`src/rtl/instr_fetch_stage_if.sv`:
```
// Fetch-stage bus: hazard/redirect controls, instruction-memory port and IF/ID outputs.
interface instr_fetch_stage_if #(
  parameter int unsigned ADDR_W = 8
);
  logic              stall;
  logic              redirect;
  logic [ADDR_W-1:0] redirect_pc;
  logic [ADDR_W-1:0] imem_addr;
  logic [31:0]       imem_rdata;
  logic              if_id_valid;
  logic [31:0]       if_id_instr;
  logic [ADDR_W-1:0] if_id_pc;
  logic [ADDR_W-1:0] if_id_pc4;
  logic              halted;

  modport master (
    input  stall, redirect, redirect_pc, imem_rdata,
    output imem_addr, if_id_valid, if_id_instr, if_id_pc, if_id_pc4, halted
  );

  modport slave (
    output stall, redirect, redirect_pc, imem_rdata,
    input  imem_addr, if_id_valid, if_id_instr, if_id_pc, if_id_pc4, halted
  );
endinterface

```
`src/rtl/instr_fetch_stage.sv`:
```
// RV32I IF stage: PC register, same-cycle instruction memory fetch, IF/ID register,
// stall/redirect handling and an optional HALT on fetch of an all-zero word.
module instr_fetch_stage #(
  parameter int unsigned        ADDR_W       = 8,
  parameter logic [ADDR_W-1:0]  RESET_PC     = '0,
  parameter logic [31:0]        NOP_INSTR    = 32'h0000_0013,
  parameter bit                 HALT_ON_ZERO = 1'b0
) (
  input  logic                  clk,
  input  logic                  rst_n,
  instr_fetch_stage_if.master   bus
);

  typedef enum logic {RUN, HALT} state_t;

  state_t            state;
  logic [ADDR_W-1:0] pc;
  logic [ADDR_W-1:0] pc_plus4;
  logic [ADDR_W-1:0] target;
  logic              valid;
  logic [31:0]       instr;
  logic [ADDR_W-1:0] ifid_pc;
  logic [ADDR_W-1:0] ifid_pc4;
  logic              halted;

  // Wraps modulo 2**ADDR_W by truncation.
  assign pc_plus4 = pc + ADDR_W'(4);
  assign target   = {bus.redirect_pc[ADDR_W-1:2], 2'b00};

  always_ff @(posedge clk or negedge rst_n) begin
    if (!rst_n) begin
      state    <= RUN;
      pc       <= RESET_PC;
      valid    <= 1'b0;
      instr    <= NOP_INSTR;
      ifid_pc  <= '0;
      ifid_pc4 <= '0;
      halted   <= 1'b0;
    end else if (bus.redirect) begin
      // Redirect wins in both states and always returns to RUN.
      state  <= RUN;
      halted <= 1'b0;
      pc     <= target;
      valid  <= 1'b0;
      instr  <= NOP_INSTR;
    end else begin
      case (state)
        RUN: begin
          if (!bus.stall) begin
            valid    <= 1'b1;
            instr    <= bus.imem_rdata;
            ifid_pc  <= pc;
            ifid_pc4 <= pc_plus4;
            if (HALT_ON_ZERO && bus.imem_rdata == 32'h0) begin
              state  <= HALT;
              halted <= 1'b1;
            end else begin
              pc <= pc_plus4;
            end
          end
        end
        HALT: begin
          valid <= 1'b0;
          instr <= NOP_INSTR;
        end
        default: state <= RUN;
      endcase
    end
  end

  assign bus.imem_addr   = pc;
  assign bus.if_id_valid = valid;
  assign bus.if_id_instr = instr;
  assign bus.if_id_pc    = ifid_pc;
  assign bus.if_id_pc4   = ifid_pc4;
  assign bus.halted      = halted;

endmodule
```
`src/flat_wrapper.sv`:
```
// flat-port wrapper written by rule: the top's interface ports become plain ports
module instr_fetch_stage_flat 
#(
  parameter int unsigned        ADDR_W       = 8,
  parameter logic [ADDR_W-1:0]  RESET_PC     = '0,
  parameter logic [31:0]        NOP_INSTR    = 32'h0000_0013,
  parameter bit                 HALT_ON_ZERO = 1'b0
)
  (clk, rst_n, bus_stall, bus_redirect, bus_redirect_pc, bus_imem_rdata, bus_imem_addr, bus_if_id_valid, bus_if_id_instr, bus_if_id_pc, bus_if_id_pc4, bus_halted);
  instr_fetch_stage_if #(.ADDR_W(ADDR_W)) bus_i ();
  input  logic clk;
  input  logic rst_n;
  input wire logic [$bits(bus_i.stall)-1:0] bus_stall;
  input wire logic [$bits(bus_i.redirect)-1:0] bus_redirect;
  input wire logic [$bits(bus_i.redirect_pc)-1:0] bus_redirect_pc;
  input wire logic [$bits(bus_i.imem_rdata)-1:0] bus_imem_rdata;
  output wire logic [$bits(bus_i.imem_addr)-1:0] bus_imem_addr;
  output wire logic [$bits(bus_i.if_id_valid)-1:0] bus_if_id_valid;
  output wire logic [$bits(bus_i.if_id_instr)-1:0] bus_if_id_instr;
  output wire logic [$bits(bus_i.if_id_pc)-1:0] bus_if_id_pc;
  output wire logic [$bits(bus_i.if_id_pc4)-1:0] bus_if_id_pc4;
  output wire logic [$bits(bus_i.halted)-1:0] bus_halted;
  assign bus_i.stall = bus_stall;
  assign bus_i.redirect = bus_redirect;
  assign bus_i.redirect_pc = bus_redirect_pc;
  assign bus_i.imem_rdata = bus_imem_rdata;
  assign bus_imem_addr = bus_i.imem_addr;
  assign bus_if_id_valid = bus_i.if_id_valid;
  assign bus_if_id_instr = bus_i.if_id_instr;
  assign bus_if_id_pc = bus_i.if_id_pc;
  assign bus_if_id_pc4 = bus_i.if_id_pc4;
  assign bus_halted = bus_i.halted;
  instr_fetch_stage #(.ADDR_W(ADDR_W), .RESET_PC(RESET_PC), .NOP_INSTR(NOP_INSTR), .HALT_ON_ZERO(HALT_ON_ZERO)) u_core (.clk(clk), .rst_n(rst_n), .bus(bus_i));
endmodule
```
`config.mk`:
```
export PLATFORM = asap7
export DESIGN_NAME = instr_fetch_stage_flat
export DESIGN_NICKNAME = d
export VERILOG_FILES = /design/src/rtl/instr_fetch_stage_if.sv /design/src/rtl/instr_fetch_stage.sv /design/src/flat_wrapper.sv
export SDC_FILE = /design/constraint.sdc
export NUM_CORES = 1
export LEC_CHECK = 0
export BUFFER_PORTS_ARGS = -buffer_cell BUFx4_ASAP7_75t_R
export CAP_MARGIN = 25
export CORE_MARGIN = 2
export CORE_UTILIZATION = 30
export CORNER = BC
export CTS_CLUSTER_DIAMETER = 15
export DETAILED_ROUTE_END_ITERATION = 10
export GPL_TIMING_DRIVEN = 0
export PLACE_DENSITY = 0.6
export SLEW_MARGIN = 10
export SYNTH_ARGS = -nofsm -noshare
export SYNTH_HDL_FRONTEND = slang
export SYNTH_SLANG_ARGS = --single-unit
```
`constraint.sdc`:
```
# times in ps, capacitances in fF
create_clock -name clk -period 133 [get_ports clk]
set_input_delay 39.9 -clock clk [delete_from_list [all_inputs] [get_ports clk]]
set_output_delay 39.9 -clock clk [all_outputs]
set_load 1 [all_outputs]
```
==> Word level (Yosys, flattened, before mapping) <==
Index checks and enable logic that the tools add are counted.
{ "word_totals": {"reg_bits": 57, "in_bits": 44, "out_inout_bits": 58, "elab_cells": 16} }
{ "classes": {"n_addsub": 1, "eq_ne": 1, "n_mux": 6, "n_bitwise": 2, "n_reduce_logical": 1} }
{ "op_table": {"columns": ["cell", "count"], "rows": [
  ["32-bit two-way mux", 2],
  ["8-bit two-way mux", 2],
  ["8-bit by 3-bit adder with 8-bit output, second input constant", 1],
  ["1-bit two-way mux", 2],
  ["2-bit by 1-bit != test with 1-bit output, second input constant", 1],
  ["1-bit inverter", 2],
  ["2-bit AND reduction", 1]
]} }

==> Depth between registers and ports, before layout <==
Gate-level depths: netlist of the first run.
{ "logic_depth": {"depth_word": 3, "ltp_mapped": 5, "depth_no_buf": 3} }

==> Worst setup path before layout of the first run <==
OpenSTA, ideal clock, no wires.
{ "synth_timing": {"path_type": "reg2reg", "start": "register u_core.pc[2], in the netlist u_core.bus.imem_addr[2]", "end": "register u_core.pc[5], in the netlist u_core.bus.imem_addr[5]", "setup_time_ps": 14.7, "t_arrival_ps": 131.1, "required_ps": 118.3, "slack_ps": -12.8, "stages_incl_launch_ff": 5, "path_buffers": 1, "period_less_slack_ps": 145.8, "path_cell_list": "DFFASRHQNx1 BUFx4f OR4x2 XNOR2x2 AO21x1"} }
{ "synth_between": {"elab_chain_len": 3} }
{ "synth_rtl": {"columns": ["item", "line_no", "source"], "rows": [
  ["start: declaration", "instr_fetch_stage.sv:17", "logic [ADDR_W-1:0] pc;"],
  ["start signal: assignment", "instr_fetch_stage.sv:43", "pc <= target;"],
  ["start signal: assignment", "instr_fetch_stage.sv:58", "pc <= pc_plus4;"],
  ["8-bit by 3-bit adder with 8-bit output", "instr_fetch_stage.sv:27", "assign pc_plus4 = pc + ADDR_W'(4);"],
  ["8-bit two-way mux", "instr_fetch_stage.sv:49", "if (!bus.stall) begin"],
  ["8-bit two-way mux", "instr_fetch_stage.sv:39", "end else if (bus.redirect) begin"]
]} }
No other way between the ends. The select of a mux whose other input is x is not followed.
A chain may end at the register's enable or synchronous reset.

==> Worst setup path in the final report of the first run <==
{ "layout_timing": {"start": "register u_core.pc[2], in the netlist u_core.bus.imem_addr[2]", "end": "output port bus_imem_addr[2]"} }
{ "layout_rtl": {"columns": ["item", "line_no", "source"], "rows": [
  ["end: declaration", "flat_wrapper.sv:17", "output wire logic [$bits(bus_i.imem_addr)-1:0] bus_imem_addr;"]
]} }
No word-level cell between the ends.

==> summary.md, run 1 <==
| Metric | Value |
|---|---|
| Max-cap viol count | 0 |
| Yosys reg bits | 51 |
| Largest net degree at the start of global routing | 52 |
| R2R depth | 5 |
| Die width | 15.37 um |
| Outcome | finished, violations left |
| Total GRT Usage | 5.072% |
| Sequential cell area | 19.33 um2 |
| Slew Viols, Final | 0 |
| Drt pass-1 iters | 4 |
| Clock power share | 26.4% |
| Initial Util | 31.07% |
| Reg-to-Reg End | u_core.bus.imem_addr[5] |
| Drt wl/cell | 1.744 um |
| Syn Std Cell Area | 38.81 um2 |
| Slew @ Worst Pin | 97.42 ps |
| # fillers | 690 |
| Cell Pwr Density | 23510 nW/um2 |
| GR Util M2 | 10.18% |
| GRT busiest layer | M2 |
| Sink Count | 51 |
| Worst VDD drop | 8.579 mV |
| Antenna-violating nets left | 0 |
| Drt total wl | 973 um |
| Sequential area share after synthesis | 49.81% |
| Final worst-path cycle share | 125.2% |
| Reg2reg setup slack | -30 ps |
| Nets@finish | 519 |
| Row cnt | 41 |
| Dominant cells by area after synthesis | DFFASRHQNx1, AND2x2, OA21x2 |
| Avg Cell Area, Syn | 0.1381 um2 |
| Chip height | 15.37 um |
| Starting DRT DRC Count | 39 |
| Clk buf depth | 2 |
| Ports | 102 |
| Final Hold Fails | 0 |
| Worst Path Arrival | 127 ps |
| Commonest non-fill, non-tap cell in the layout | AND2x2 |
| Layout area overhead | 51.92% |
| Area occupied by multi-input gates | 14.96 um2 |
| Critical path type | register to output port |
| Reg2reg start | u_core.bus.imem_addr[2] |
| Grt ovf | 0 |
| Worst Hold Class | input port to async pin |
| Sequential Power Share | 36.3% |
| Sw Ratio | 29.37% |
| Synth cell types | 29 |
| Cell taking the most area after synthesis | DFFASRHQNx1 |
| Number of global-route vias before repair | 2714 |
| Vias per cell | 5.204 |
| Crit end category | output port |
| Dpl cell area | 53.09 um2 |
| Buffers on Ports | 91 |
| Commonest cells after routing, fill and taps aside | AND2x2, DFFASRHQNx1, TIEHIx1, INVx1, BUFx4f |
| RSZ-0062 raised after global routing | true |
| CTS tree | built |
| Cell Int Power | 0.9789 mW |
| Core area | 124.9 um2 |
| Layout cell share with drive strength beyond 1 | 59.87% |
| M3 Usage GRT | 9.283% |
| Post-synth top area share | 49.81% |
| Clock slew at the register clock pins of the worst setup and hold paths | 22 ps |
| Fmax achieved | 6005 MHz |
| Critical Path RT | 93 ps |
| Global placer's final weighted congestion | 0.5507 |
| Min Tclk post-route | 166.5 ps |
| Crit path launch type | register |
| Place WS | -16.04 ps |
| M4 Use GR | 2.388% |
| Design area | 58.96 um2 |
| Die footprint | 236.4 um2 |
| FFs w/ async S/R, synth | 100.0% |
| Worst-skew pair later-pin latency | 44 ps |
| N_diodes | 0 |
| H-tree depth reported by CTS | 2 |
| Hpwl dp | 737.1 um |
| Detailed-route via count | 2904 |
| Part of the power in combinational logic | 37.3% |
| P_sw | 0.4072 mW |
| Cts hold-fix bufs | 0 |
| Setup violators final | 63 |
| Global-route wire length before repair | 1475 um |
| Primary FF master, synth | DFFASRHQNx1 |
| Crit Path Max Fanout | 2 |
| Clock skew | 2.959 ps |
| Synth Warn # | 1 |
| DRC | 0 |
| Final WS setup | -33.52 ps |
| Slew HR | 69.56% |
| Post-Syn Instances | 281 |
| Root Driver | BUFx4 |
| Failing checks | setup timing |
| Cts bufs inserted | 5 |
| Leakage power total | 34.13 nW |
power groups by stage:
stage | combinational (mW) | clock (mW) | sequential, mW
2_1_floorplan | 0.248 | 0 | 0.518
3_3_place_gp | 0.417 | 0 | 0.520
3_5_place_dp | 0.418 | 0 | 0.521
4_1_cts | 0.504 | 0.375 | 0.504
5_1_grt | 0.541 | 0.391 | 0.506
6_report | 0.517 | 0.366 | 0.503
critical path, cell delays in order (launching register included):
cell and delay [ps]:
DFFASRHQNx1 49, BUFx6f 18, INVx3 5, BUFx6f 10
logic make-up after synthesis:
kind of cell    after synthesis  synth area share (%)
compound gates               54                 14.35
xor+xnor                      7                 2.968
buf+inv                      76                 11.57
flops                        51                 49.81
other cells                   2                0.2254
simple gates                 91                 21.07
Yosys cell counts, drive strengths merged (2+ instances only):
library cell	n
OR2	5
AO21	11
OR4	2
OAI21	3
OA21	37
OR3	4
AND2	64
XNOR2	6
OR5	2
BUF	23
AND3	2
INV	53
NAND2	11
DFFASRHQN	51
metrics by stage:
step / power [mW] / hold slack [ps] / instances / utilization (%) / setup TNS [ps]
6_report: 1.386 / 7.070 / 558 / 47.19 / -1194
5_1_grt: 1.438 / 8.586 / 558 / 47.19 / -1520
4_1_cts: 1.383 / 9.712 / 549 / 46.47 / -1256
3_5_place_dp: 0.9394 / 48.31 / 510 / 42.49 / -340.9
3_3_place_gp: 0.9375 / 47.93 / 510 / 42.49 / -315.8
2_1_floorplan: 0.7653 / 14.11 / 337 / - / -42.89
worst max-delay path by stage:
stage	start	end	cells after the start	slack, ps
after floorplan	u_core.bus.imem_addr[2]	u_core.bus.imem_addr[5]	4	-11
after global placement	u_core.bus.imem_addr[2]	u_core.bus.imem_addr[5]	4	-15
final	u_core.bus.imem_addr[2]	bus_imem_addr[2]	3	-34
after global routing	u_core.bus.imem_addr[2]	bus_imem_addr[2]	3	-39
after CTS	u_core.bus.imem_addr[2]	bus_imem_addr[2]	3	-34
after detailed placement	u_core.bus.imem_addr[2]	u_core.bus.imem_addr[5]	4	-16
repair_timing:
item                       in CTS  in global routing
setup endpoints to repair      60                 62
pin swaps                       5                  1
setup buffers                  32                  9
resized for setup              70                  2
state kept, by name, summed over array words and instances, names as in the netlist:
register                flops
u_core.bus.if_id_valid      1
u_core.bus.if_id_instr     32
u_core.bus.imem_addr        6
u_core.bus.if_id_pc4        6
u_core.bus.if_id_pc         6
layer usage:
metal	wire length [um]	share of wire (%)	up-vias
M6	0	0	0
M4	86	8.8	71
M5	104	11	0
M2	371	38	1521
M7	0	0	-
M1	-	-	1165
M3	411	42	147
layout make-up:
type / instances / share of cell area, %
buffer: 23 / 3.907
clock buffer: 7 / 1.558
clock inverter: 1 / 0.1236
inverter: 53 / 4.154
multi-input combinational: 152 / 25.37
sequential: 51 / 32.79
tap: 82 / 4.055
tie: 58 / 4.303
timing repair buffer: 131 / 23.74
Note: power is estimated with default switching activity, not from simulation.
==> inputs of run 2 (changes only) <==
Settings changed: PLACE_DENSITY 0.6 to 0.58, SETUP_SLACK_MARGIN set to 10.0.
Clock period 133 ps to 160 ps, I/O delays scaled along.
==> run 2 against run 1 <==
Compared with the run above:
- the flow still finishes with violations (setup timing)
- via count rose by 2.5%
- setup slack improved by 21 ps
- global-route usage rose by 0.055 points
- register-to-register slack improved by 22 ps
- clock power fell by 38%
- core utilization fell by 0.53 points
- clock-buffer cell count fell by 1
- largest cell class unchanged
==> summary.md, run 2 (synthesis gave the netlist of run 1 again) <==
| Metric | Value |
|---|---|
| Outcome | finished, violations left (unchanged) |
| Failing checks | setup timing (unchanged) |
| Worst Hold Class | input port to async pin (unchanged) |
| N_diodes | 0 (unchanged) |
| Initial Util | 31.07% (unchanged) |
| Row cnt | 41 (unchanged) |
| Core Util, Final | 46.67% (was 47.19%) |
| WL M2 | 372 um (was 371 um) |
| CTS tree | built (unchanged) |
| Dpl cell area | 52.94 um2 (was 53.09 um2) |
| Final WS setup | -12.67 ps (was -33.52 ps) |
| Max-cap viol count | 0 (unchanged) |
| Commonest non-fill, non-tap cell in the layout | AND2x2 (unchanged) |
| Sw Ratio | 30.51% (was 29.37%) |
| Worst Path Arrival | 125 ps (was 127 ps) |
| Die width | 15.37 um (unchanged) |
| Vias per cell | 5.375 (was 5.204) |
| Commonest cells after routing, fill and taps aside | AND2x2, DFFASRHQNx1, TIEHIx1, INVx1 (was AND2x2, DFFASRHQNx1, TIEHIx1, INVx1, BUFx4f) |
| Nets@finish | 517 (was 519) |
| Reg2reg start | u_core.bus.imem_addr[3] (was u_core.bus.imem_addr[2]) |
| Crit path launch type | register (unchanged) |
| Drt pass-1 iters | 4 (unchanged) |
| Drt wl/cell | 1.819 um (was 1.744 um) |
| Sink Count | 51 (unchanged) |
| Min Tclk post-route | 172.7 ps |
| Critical path cell sequence | BUFx6f, INVx3, BUFx6f (unchanged) |
| Clock slew at the register clock pins of the worst setup and hold paths | 20 ps (was 22 ps) |
| Slowest-stage cell, CP | DFFASRHQNx1 (unchanged) |
| Number of global-route vias before repair | 2793 (was 2714) |
| Largest register FFs | 32 (unchanged) |
| Final Hold Fails | 0 (unchanged) |
| Grt ovf | 0 (unchanged) |
| Critical Path RT | 112 ps (was 93 ps) |
| Drt total wl | 1008 um (was 973 um) |
| Layout area overhead | 50.23% (was 51.92%) |
| Global placer's final weighted congestion | 0.5772 (was 0.5507) |
| Placed Cells | 510 (unchanged) |
| Core area | 124.9 um2 (unchanged) |
| Min Hold Slack | 14.48 ps (was 7.070 ps) |
| Worst path most repeated cell | BUFx6f (unchanged) |
| Post-Layout Cell Count | 554 (was 558) |
| DRC | 0 (unchanged) |
| Antenna-violating nets left | 0 (unchanged) |
| Clk buf depth | 2 (unchanged) |
| H-tree depth reported by CTS | 2 (unchanged) |
| Reg2reg setup slack | -8 ps (was -30 ps) |
| Layout cell share with drive strength beyond 1 | 59.53% (was 59.87%) |
| Crit end category | output port (unchanged) |
| Slew @ Worst Pin | 111.3 ps (was 97.42 ps) |
| Chip height | 15.37 um (unchanged) |
| Design area | 58.31 um2 (was 58.96 um2) |
| P_sw | 0.3274 mW (was 0.4072 mW) |
| Total GRT Usage | 5.127% (was 5.072%) |
| Leakage power total | 33.55 nW (was 34.13 nW) |
| Worst VDD drop | 6.666 mV (was 8.579 mV) |
| Global-route wire length before repair | 1511 um (was 1475 um) |
| Root Driver | BUFx4 (unchanged) |
| Part of the power in combinational logic | 39.7% (was 37.3%) |
| Critical path type | register to output port (unchanged) |
| Ports | 102 (unchanged) |
| Crit Path Max Fanout | 2 (unchanged) |
| Setup violators final | 12 (was 63) |
| CP max stage delay | 48 ps (was 49 ps) |
| Reg-to-Reg End | u_core.bus.if_id_pc4[6] (was u_core.bus.imem_addr[5]) |
| Buffers on Ports | 91 (unchanged) |
| Sequential Power Share | 39.0% (was 36.3%) |
| Final worst-path cycle share | 107.9% |
| Fmax achieved | 5791 MHz |
| Total power | 1.073 mW (was 1.386 mW) |
| R2R depth | 6 (was 5) |
| Slew HR | 65.22% (was 69.56%) |
| Clock power share | 21.3% (was 26.4%) |
| Slew Viols, Final | 0 (unchanged) |
| Hpwl dp | 751.4 um (was 737.1 um) |
| Clock skew | 1.712 ps (was 2.959 ps) |
| Cell Int Power | 0.7458 mW (was 0.9789 mW) |
| RSZ-0062 raised after global routing | true (unchanged) |
| Cts bufs inserted | 5 (unchanged) |
| Die footprint | 236.4 um2 (unchanged) |
| Starting DRT DRC Count | 38 (was 39) |
| Worst-skew pair later-pin latency | 43 ps (was 44 ps) |
| Cts hold-fix bufs | 0 (unchanged) |
| Wire length on M3 | 460 um (was 411 um) |
| Cell Pwr Density | 18410 nW/um2 (was 23510 nW/um2) |
| Detailed-route via count | 2978 (was 2904) |
| M4 wire len | 76 um (was 86 um) |
| Largest net degree at the start of global routing | 52 (unchanged) |
-- run 2: cell type report --
class                      count  area, um2
timing repair buffer         129      13.85
multi-input combinational    152      14.90
sequential                    51      19.33
buffer                        23      2.245
fill                         724      66.63
tie                           58      2.537
clock buffer                   6     0.5832
inverter                      53      2.464
tap                           82      2.391
-- run 2: worst max-delay path by stage --
stage               cells after the start                     from                       to
floorplan                               4  u_core.bus.imem_addr[2]  u_core.bus.imem_addr[5]
global placement                        4                bus_stall  u_core.bus.if_id_pc4[3]
detailed placement                      4                bus_stall  u_core.bus.if_id_pc4[3]
CTS                                     3  u_core.bus.imem_addr[2]         bus_imem_addr[2]
global route                            3  u_core.bus.imem_addr[3]         bus_imem_addr[3]
finish                                  3  u_core.bus.imem_addr[2]         bus_imem_addr[2]
-- run 2: power by group through the flow --
stage	Sequential (mW)	Clock, mW	Combinational [mW]
2_1_floorplan	0.430	0	0.203
5_1_grt	0.421	0.248	0.446
3_5_place_dp	0.433	0	0.346
4_1_cts	0.419	0.235	0.403
3_3_place_gp	0.432	0	0.345
6_report	0.419	0.228	0.426
-- run 2: metal layers --
layer / vias to the layer above / track usage [%] / share of wire (%)
M1: 1158 / - / -
M2: 1582 / 10.21 / 37
M3: 159 / 9.789 / 46
M4: 75 / 2.032 / 7.5
M5: 2 / 3.116 / 9.3
M6: 2 / 0 / 0
M7: - / 0.2222 / 0.40
-- run 2: what timing repair did --
item / CTS / global route
endpoints found under the setup margin: 53 / 60
pin swaps: 3 / 2
setup buffers: 22 / 16
gates resized for setup: 69 / 4
-- run 2: critical path: cells and delay by family, from the launching register on --
family | cells | cell delay [ps]
DFF | 1 | 48
buffers and inverters | 3 | 33
-- run 2: per-stage QoR --
stage	TNS [ps]	setup slack (ps)
after floorplan	0	14.17
after global placement	0	4.808
after global routing	-248.9	-16.68
after detailed placement	0	3.572
after CTS	-60.70	-13.92
final	-64.88	-12.67
==> inputs of run 3 (changes only) <==
Settings changed: CORE_UTILIZATION 30 to 47, PLACE_DENSITY 0.58 to 0.76.
Clock period 160 ps to 140 ps, I/O delays scaled along.
==> run 3 against run 2 <==
Compared with the run above:
- clock skew grew 2.4 ps
- critical path type unchanged
- clock-buffer cell count grew 1
- hold slack lost 11 ps
- the flow still finishes with violations (setup timing)
- sequential share of layout area shrank 0.47 points
- routed wire length shrank 6.8%
- largest cell class unchanged
- via count shrank 1.5%
- non-clock buffer count grew 10
- register-to-register slack lost 15 ps
- core utilization grew 27 points
- highest routed layer is now M5
- sequential cell count is the same
==> summary.md, run 3 (synthesis gave the netlist of run 1 again) <==
| Metric | Value |
|---|---|
| Outcome | finished, violations left (unchanged) |
| Failing checks | setup timing (unchanged) |
| CTS tree | built (unchanged) |
| Final Hold Fails | 0 (unchanged) |
| Post-Layout Cell Count | 550 (was 554) |
| Min Tclk post-route | 167.3 ps |
| Final WS setup | -27.32 ps (was -12.67 ps) |
| Top cell family by delay on the critical path | flip-flops (unchanged) |
| Detailed-route via count | 2932 (was 2978) |
| Layout cell share with drive strength beyond 1 | 60.95% (was 59.53%) |
| Leakage power total | 34.82 nW (was 33.55 nW) |
| H-tree depth reported by CTS | 2 (unchanged) |
| Root Driver | BUFx2 (was BUFx4) |
| Drt total wl | 939 um (was 1008 um) |
| Clock slew at the register clock pins of the worst setup and hold paths | 33 ps (was 20 ps) |
| Vias per cell | 5.331 (was 5.375) |
| Worst Path Arrival | 125 ps (about the same) |
| Cell Pwr Density | 21300 nW/um2 (was 18410 nW/um2) |
| WP buf/inv | 3 (unchanged) |
| Slew @ Worst Pin | 112.3 ps (was 111.3 ps) |
| WL M2 | 333 um (was 372 um) |
| Hpwl dp | 706.5 um (was 751.4 um) |
| Die width | 13.09 um (was 15.37 um) |
| Clk buf depth | 2 (unchanged) |
| Core area | 80.35 um2 (was 124.9 um2) |
| Setup violators final | 61 (was 12) |
| Starting DRT DRC Count | 72 (was 38) |
| Chip height | 13.09 um (was 15.37 um) |
| Max-cap viol count | 0 (unchanged) |
| Worst VDD drop | 7.850 mV (was 6.666 mV) |
| Largest register FFs | 32 (unchanged) |
| Reg2reg setup slack | -23 ps (was -8 ps) |
| Nets@finish | 527 (was 517) |
| Final worst-path cycle share | 119.5% |
| RSZ-0062 raised after global routing | true (unchanged) |
| R2R depth | 5 (was 6) |
| Critical path cell sequence | BUFx6f, INVx3, BUFx6f (unchanged) |
| P_sw | 0.3824 mW (was 0.3274 mW) |
| CP max stage delay | 51 ps (was 48 ps) |
| Worst Hold Class | input port to async pin (unchanged) |
| Crit end category | output port (unchanged) |
| # fillers | 446 (was 724) |
| Sw Ratio | 30.35% (was 30.51%) |
| Part of the power in combinational logic | 38.8% (was 39.7%) |
| Ports | 102 (unchanged) |
| Placed Cells | 494 (was 510) |
| Row cnt | 33 (was 41) |
| Crit Path Max Fanout | 2 (unchanged) |
| Wire length on M3 | 433 um (was 460 um) |
| Sink Count | 51 (unchanged) |
| Layout area overhead | 52.37% (was 50.23%) |
| M4 wire len | 84 um (was 76 um) |
| Largest net degree at the start of global routing | 52 (unchanged) |
| Initial Util | 48.30% (was 31.07%) |
| Fmax achieved | 5977 MHz |
| Number of global-route vias before repair | 2797 (was 2793) |
| Sequential Power Share | 38.0% (was 39.0%) |
| Slew Viols, Final | 0 (unchanged) |
| Crit path launch type | register (unchanged) |
| Reg2reg start | u_core.bus.imem_addr[2] (was u_core.bus.imem_addr[3]) |
| Cell Int Power | 0.8774 mW (was 0.7458 mW) |
| Critical path type | register to output port (unchanged) |
| Clock power share | 23.2% (was 21.3%) |
| Clock skew | 4.160 ps (was 1.712 ps) |
| Grt ovf | 0 (unchanged) |
| Global-route wire length before repair | 1417 um (was 1511 um) |
| Slowest-stage cell, CP | DFFASRHQNx1 (unchanged) |
| Drt pass-1 iters | 4 (unchanged) |
| Commonest cells after routing, fill and taps aside | AND2x2, DFFASRHQNx1, TIEHIx1, BUFx3 (was AND2x2, DFFASRHQNx1, TIEHIx1, INVx1) |
| Critical Path RT | 98 ps (was 112 ps) |
| N_diodes | 0 (unchanged) |
| Total GRT Usage | 6.567% (was 5.127%) |
| Worst path most repeated cell | BUFx6f (unchanged) |
| Commonest non-fill, non-tap cell in the layout | AND2x2 (unchanged) |
| Die footprint | 171.3 um2 (was 236.4 um2) |
| Cts bufs inserted | 5 (unchanged) |
| Reg-to-Reg End | u_core.bus.imem_addr[5] (was u_core.bus.if_id_pc4[6]) |
| Worst-skew pair later-pin latency | 42 ps (was 43 ps) |
| Min Hold Slack | 3.681 ps (was 14.48 ps) |
| DRC | 0 (unchanged) |
| Antenna-violating nets left | 0 (unchanged) |
| Buffers on Ports | 91 (unchanged) |
| Drt wl/cell | 1.707 um (was 1.819 um) |
| Slew HR | 64.92% (was 65.22%) |
| Global placer's final weighted congestion | 0.5709 (was 0.5772) |
[run 3: metal layers]
| layer | vias to the layer above | share of wire (%) | track usage, % |
|---|---|---|---|
| M1 | 1181 | - | - |
| M2 | 1518 | 35 | 13.65 |
| M3 | 169 | 46 | 12.41 |
| M4 | 64 | 8.9 | 2.381 |
| M5 | 0 | 9.4 | 3.963 |
| M6 | 0 | 0 | 0 |
| M7 | - | 0 | 0 |
[run 3: area by class of cell]
class	instances	area (um2)	share of cell area, %
sequential	51	19.33	32.69
multi-input combinational	152	14.96	25.30
timing repair buffer	139	14.64	24.75
tie	58	2.537	4.290
inverter	53	2.493	4.216
buffer	23	2.449	4.142
tap	66	1.925	3.254
clock buffer	7	0.7144	1.208
clock inverter	1	0.08748	0.1479
[run 3: repair_timing]
item	CTS	global route
endpoints found under the setup margin	60	63
hold buffers	0	0
setup buffers	31	17
pin swaps	3	4
gates resized for setup	65	9
[run 3: how the worst max path moves through the flow]
stage                       startpoint                       to  slack (ps)  depth (start not counted)
6_report       u_core.bus.imem_addr[3]         bus_imem_addr[3]         -27                          3
3_3_place_gp   u_core.bus.imem_addr[2]  u_core.bus.imem_addr[5]          -9                          4
3_5_place_dp   u_core.bus.imem_addr[2]  u_core.bus.imem_addr[5]          -8                          4
4_1_cts        u_core.bus.imem_addr[2]         bus_imem_addr[2]         -28                          3
2_1_floorplan  u_core.bus.imem_addr[2]  u_core.bus.imem_addr[5]          -4                          4
5_1_grt        u_core.bus.imem_addr[2]         bus_imem_addr[2]         -34                          3
[run 3: worst reg2reg max path, stage delays in order, from the launching register on]
cell and delay [ps]:
DFFASRHQNx1 50, BUFx6f 17, BUFx3 20, OR4x2 32, XNOR2x2 21, AO21x1 13
[run 3: power by group through the flow]
stage | sequential, mW | combinational, mW | clock [mW]
2_1_floorplan | 0.492 | 0.237 | 0
3_3_place_gp | 0.494 | 0.396 | 0
5_1_grt | 0.481 | 0.513 | 0.313
3_5_place_dp | 0.495 | 0.398 | 0
4_1_cts | 0.478 | 0.469 | 0.298
6_report | 0.478 | 0.489 | 0.292
[run 3: per-stage QoR]
step	TNS, ps	worst slack [ps]	total power, mW	util [%]	area (um2)
after global routing	-1232	-33.54	1.306	73.60	59.14
final	-879.2	-27.32	1.260	73.60	59.14
after floorplan	-4.589	-3.746	0.7291	-	41.57
after global placement	-28.62	-8.687	0.8894	65.69	52.78
after CTS	-937.9	-28.13	1.245	71.35	57.33
after detailed placement	-30.30	-8.318	0.8925	65.69	52.78
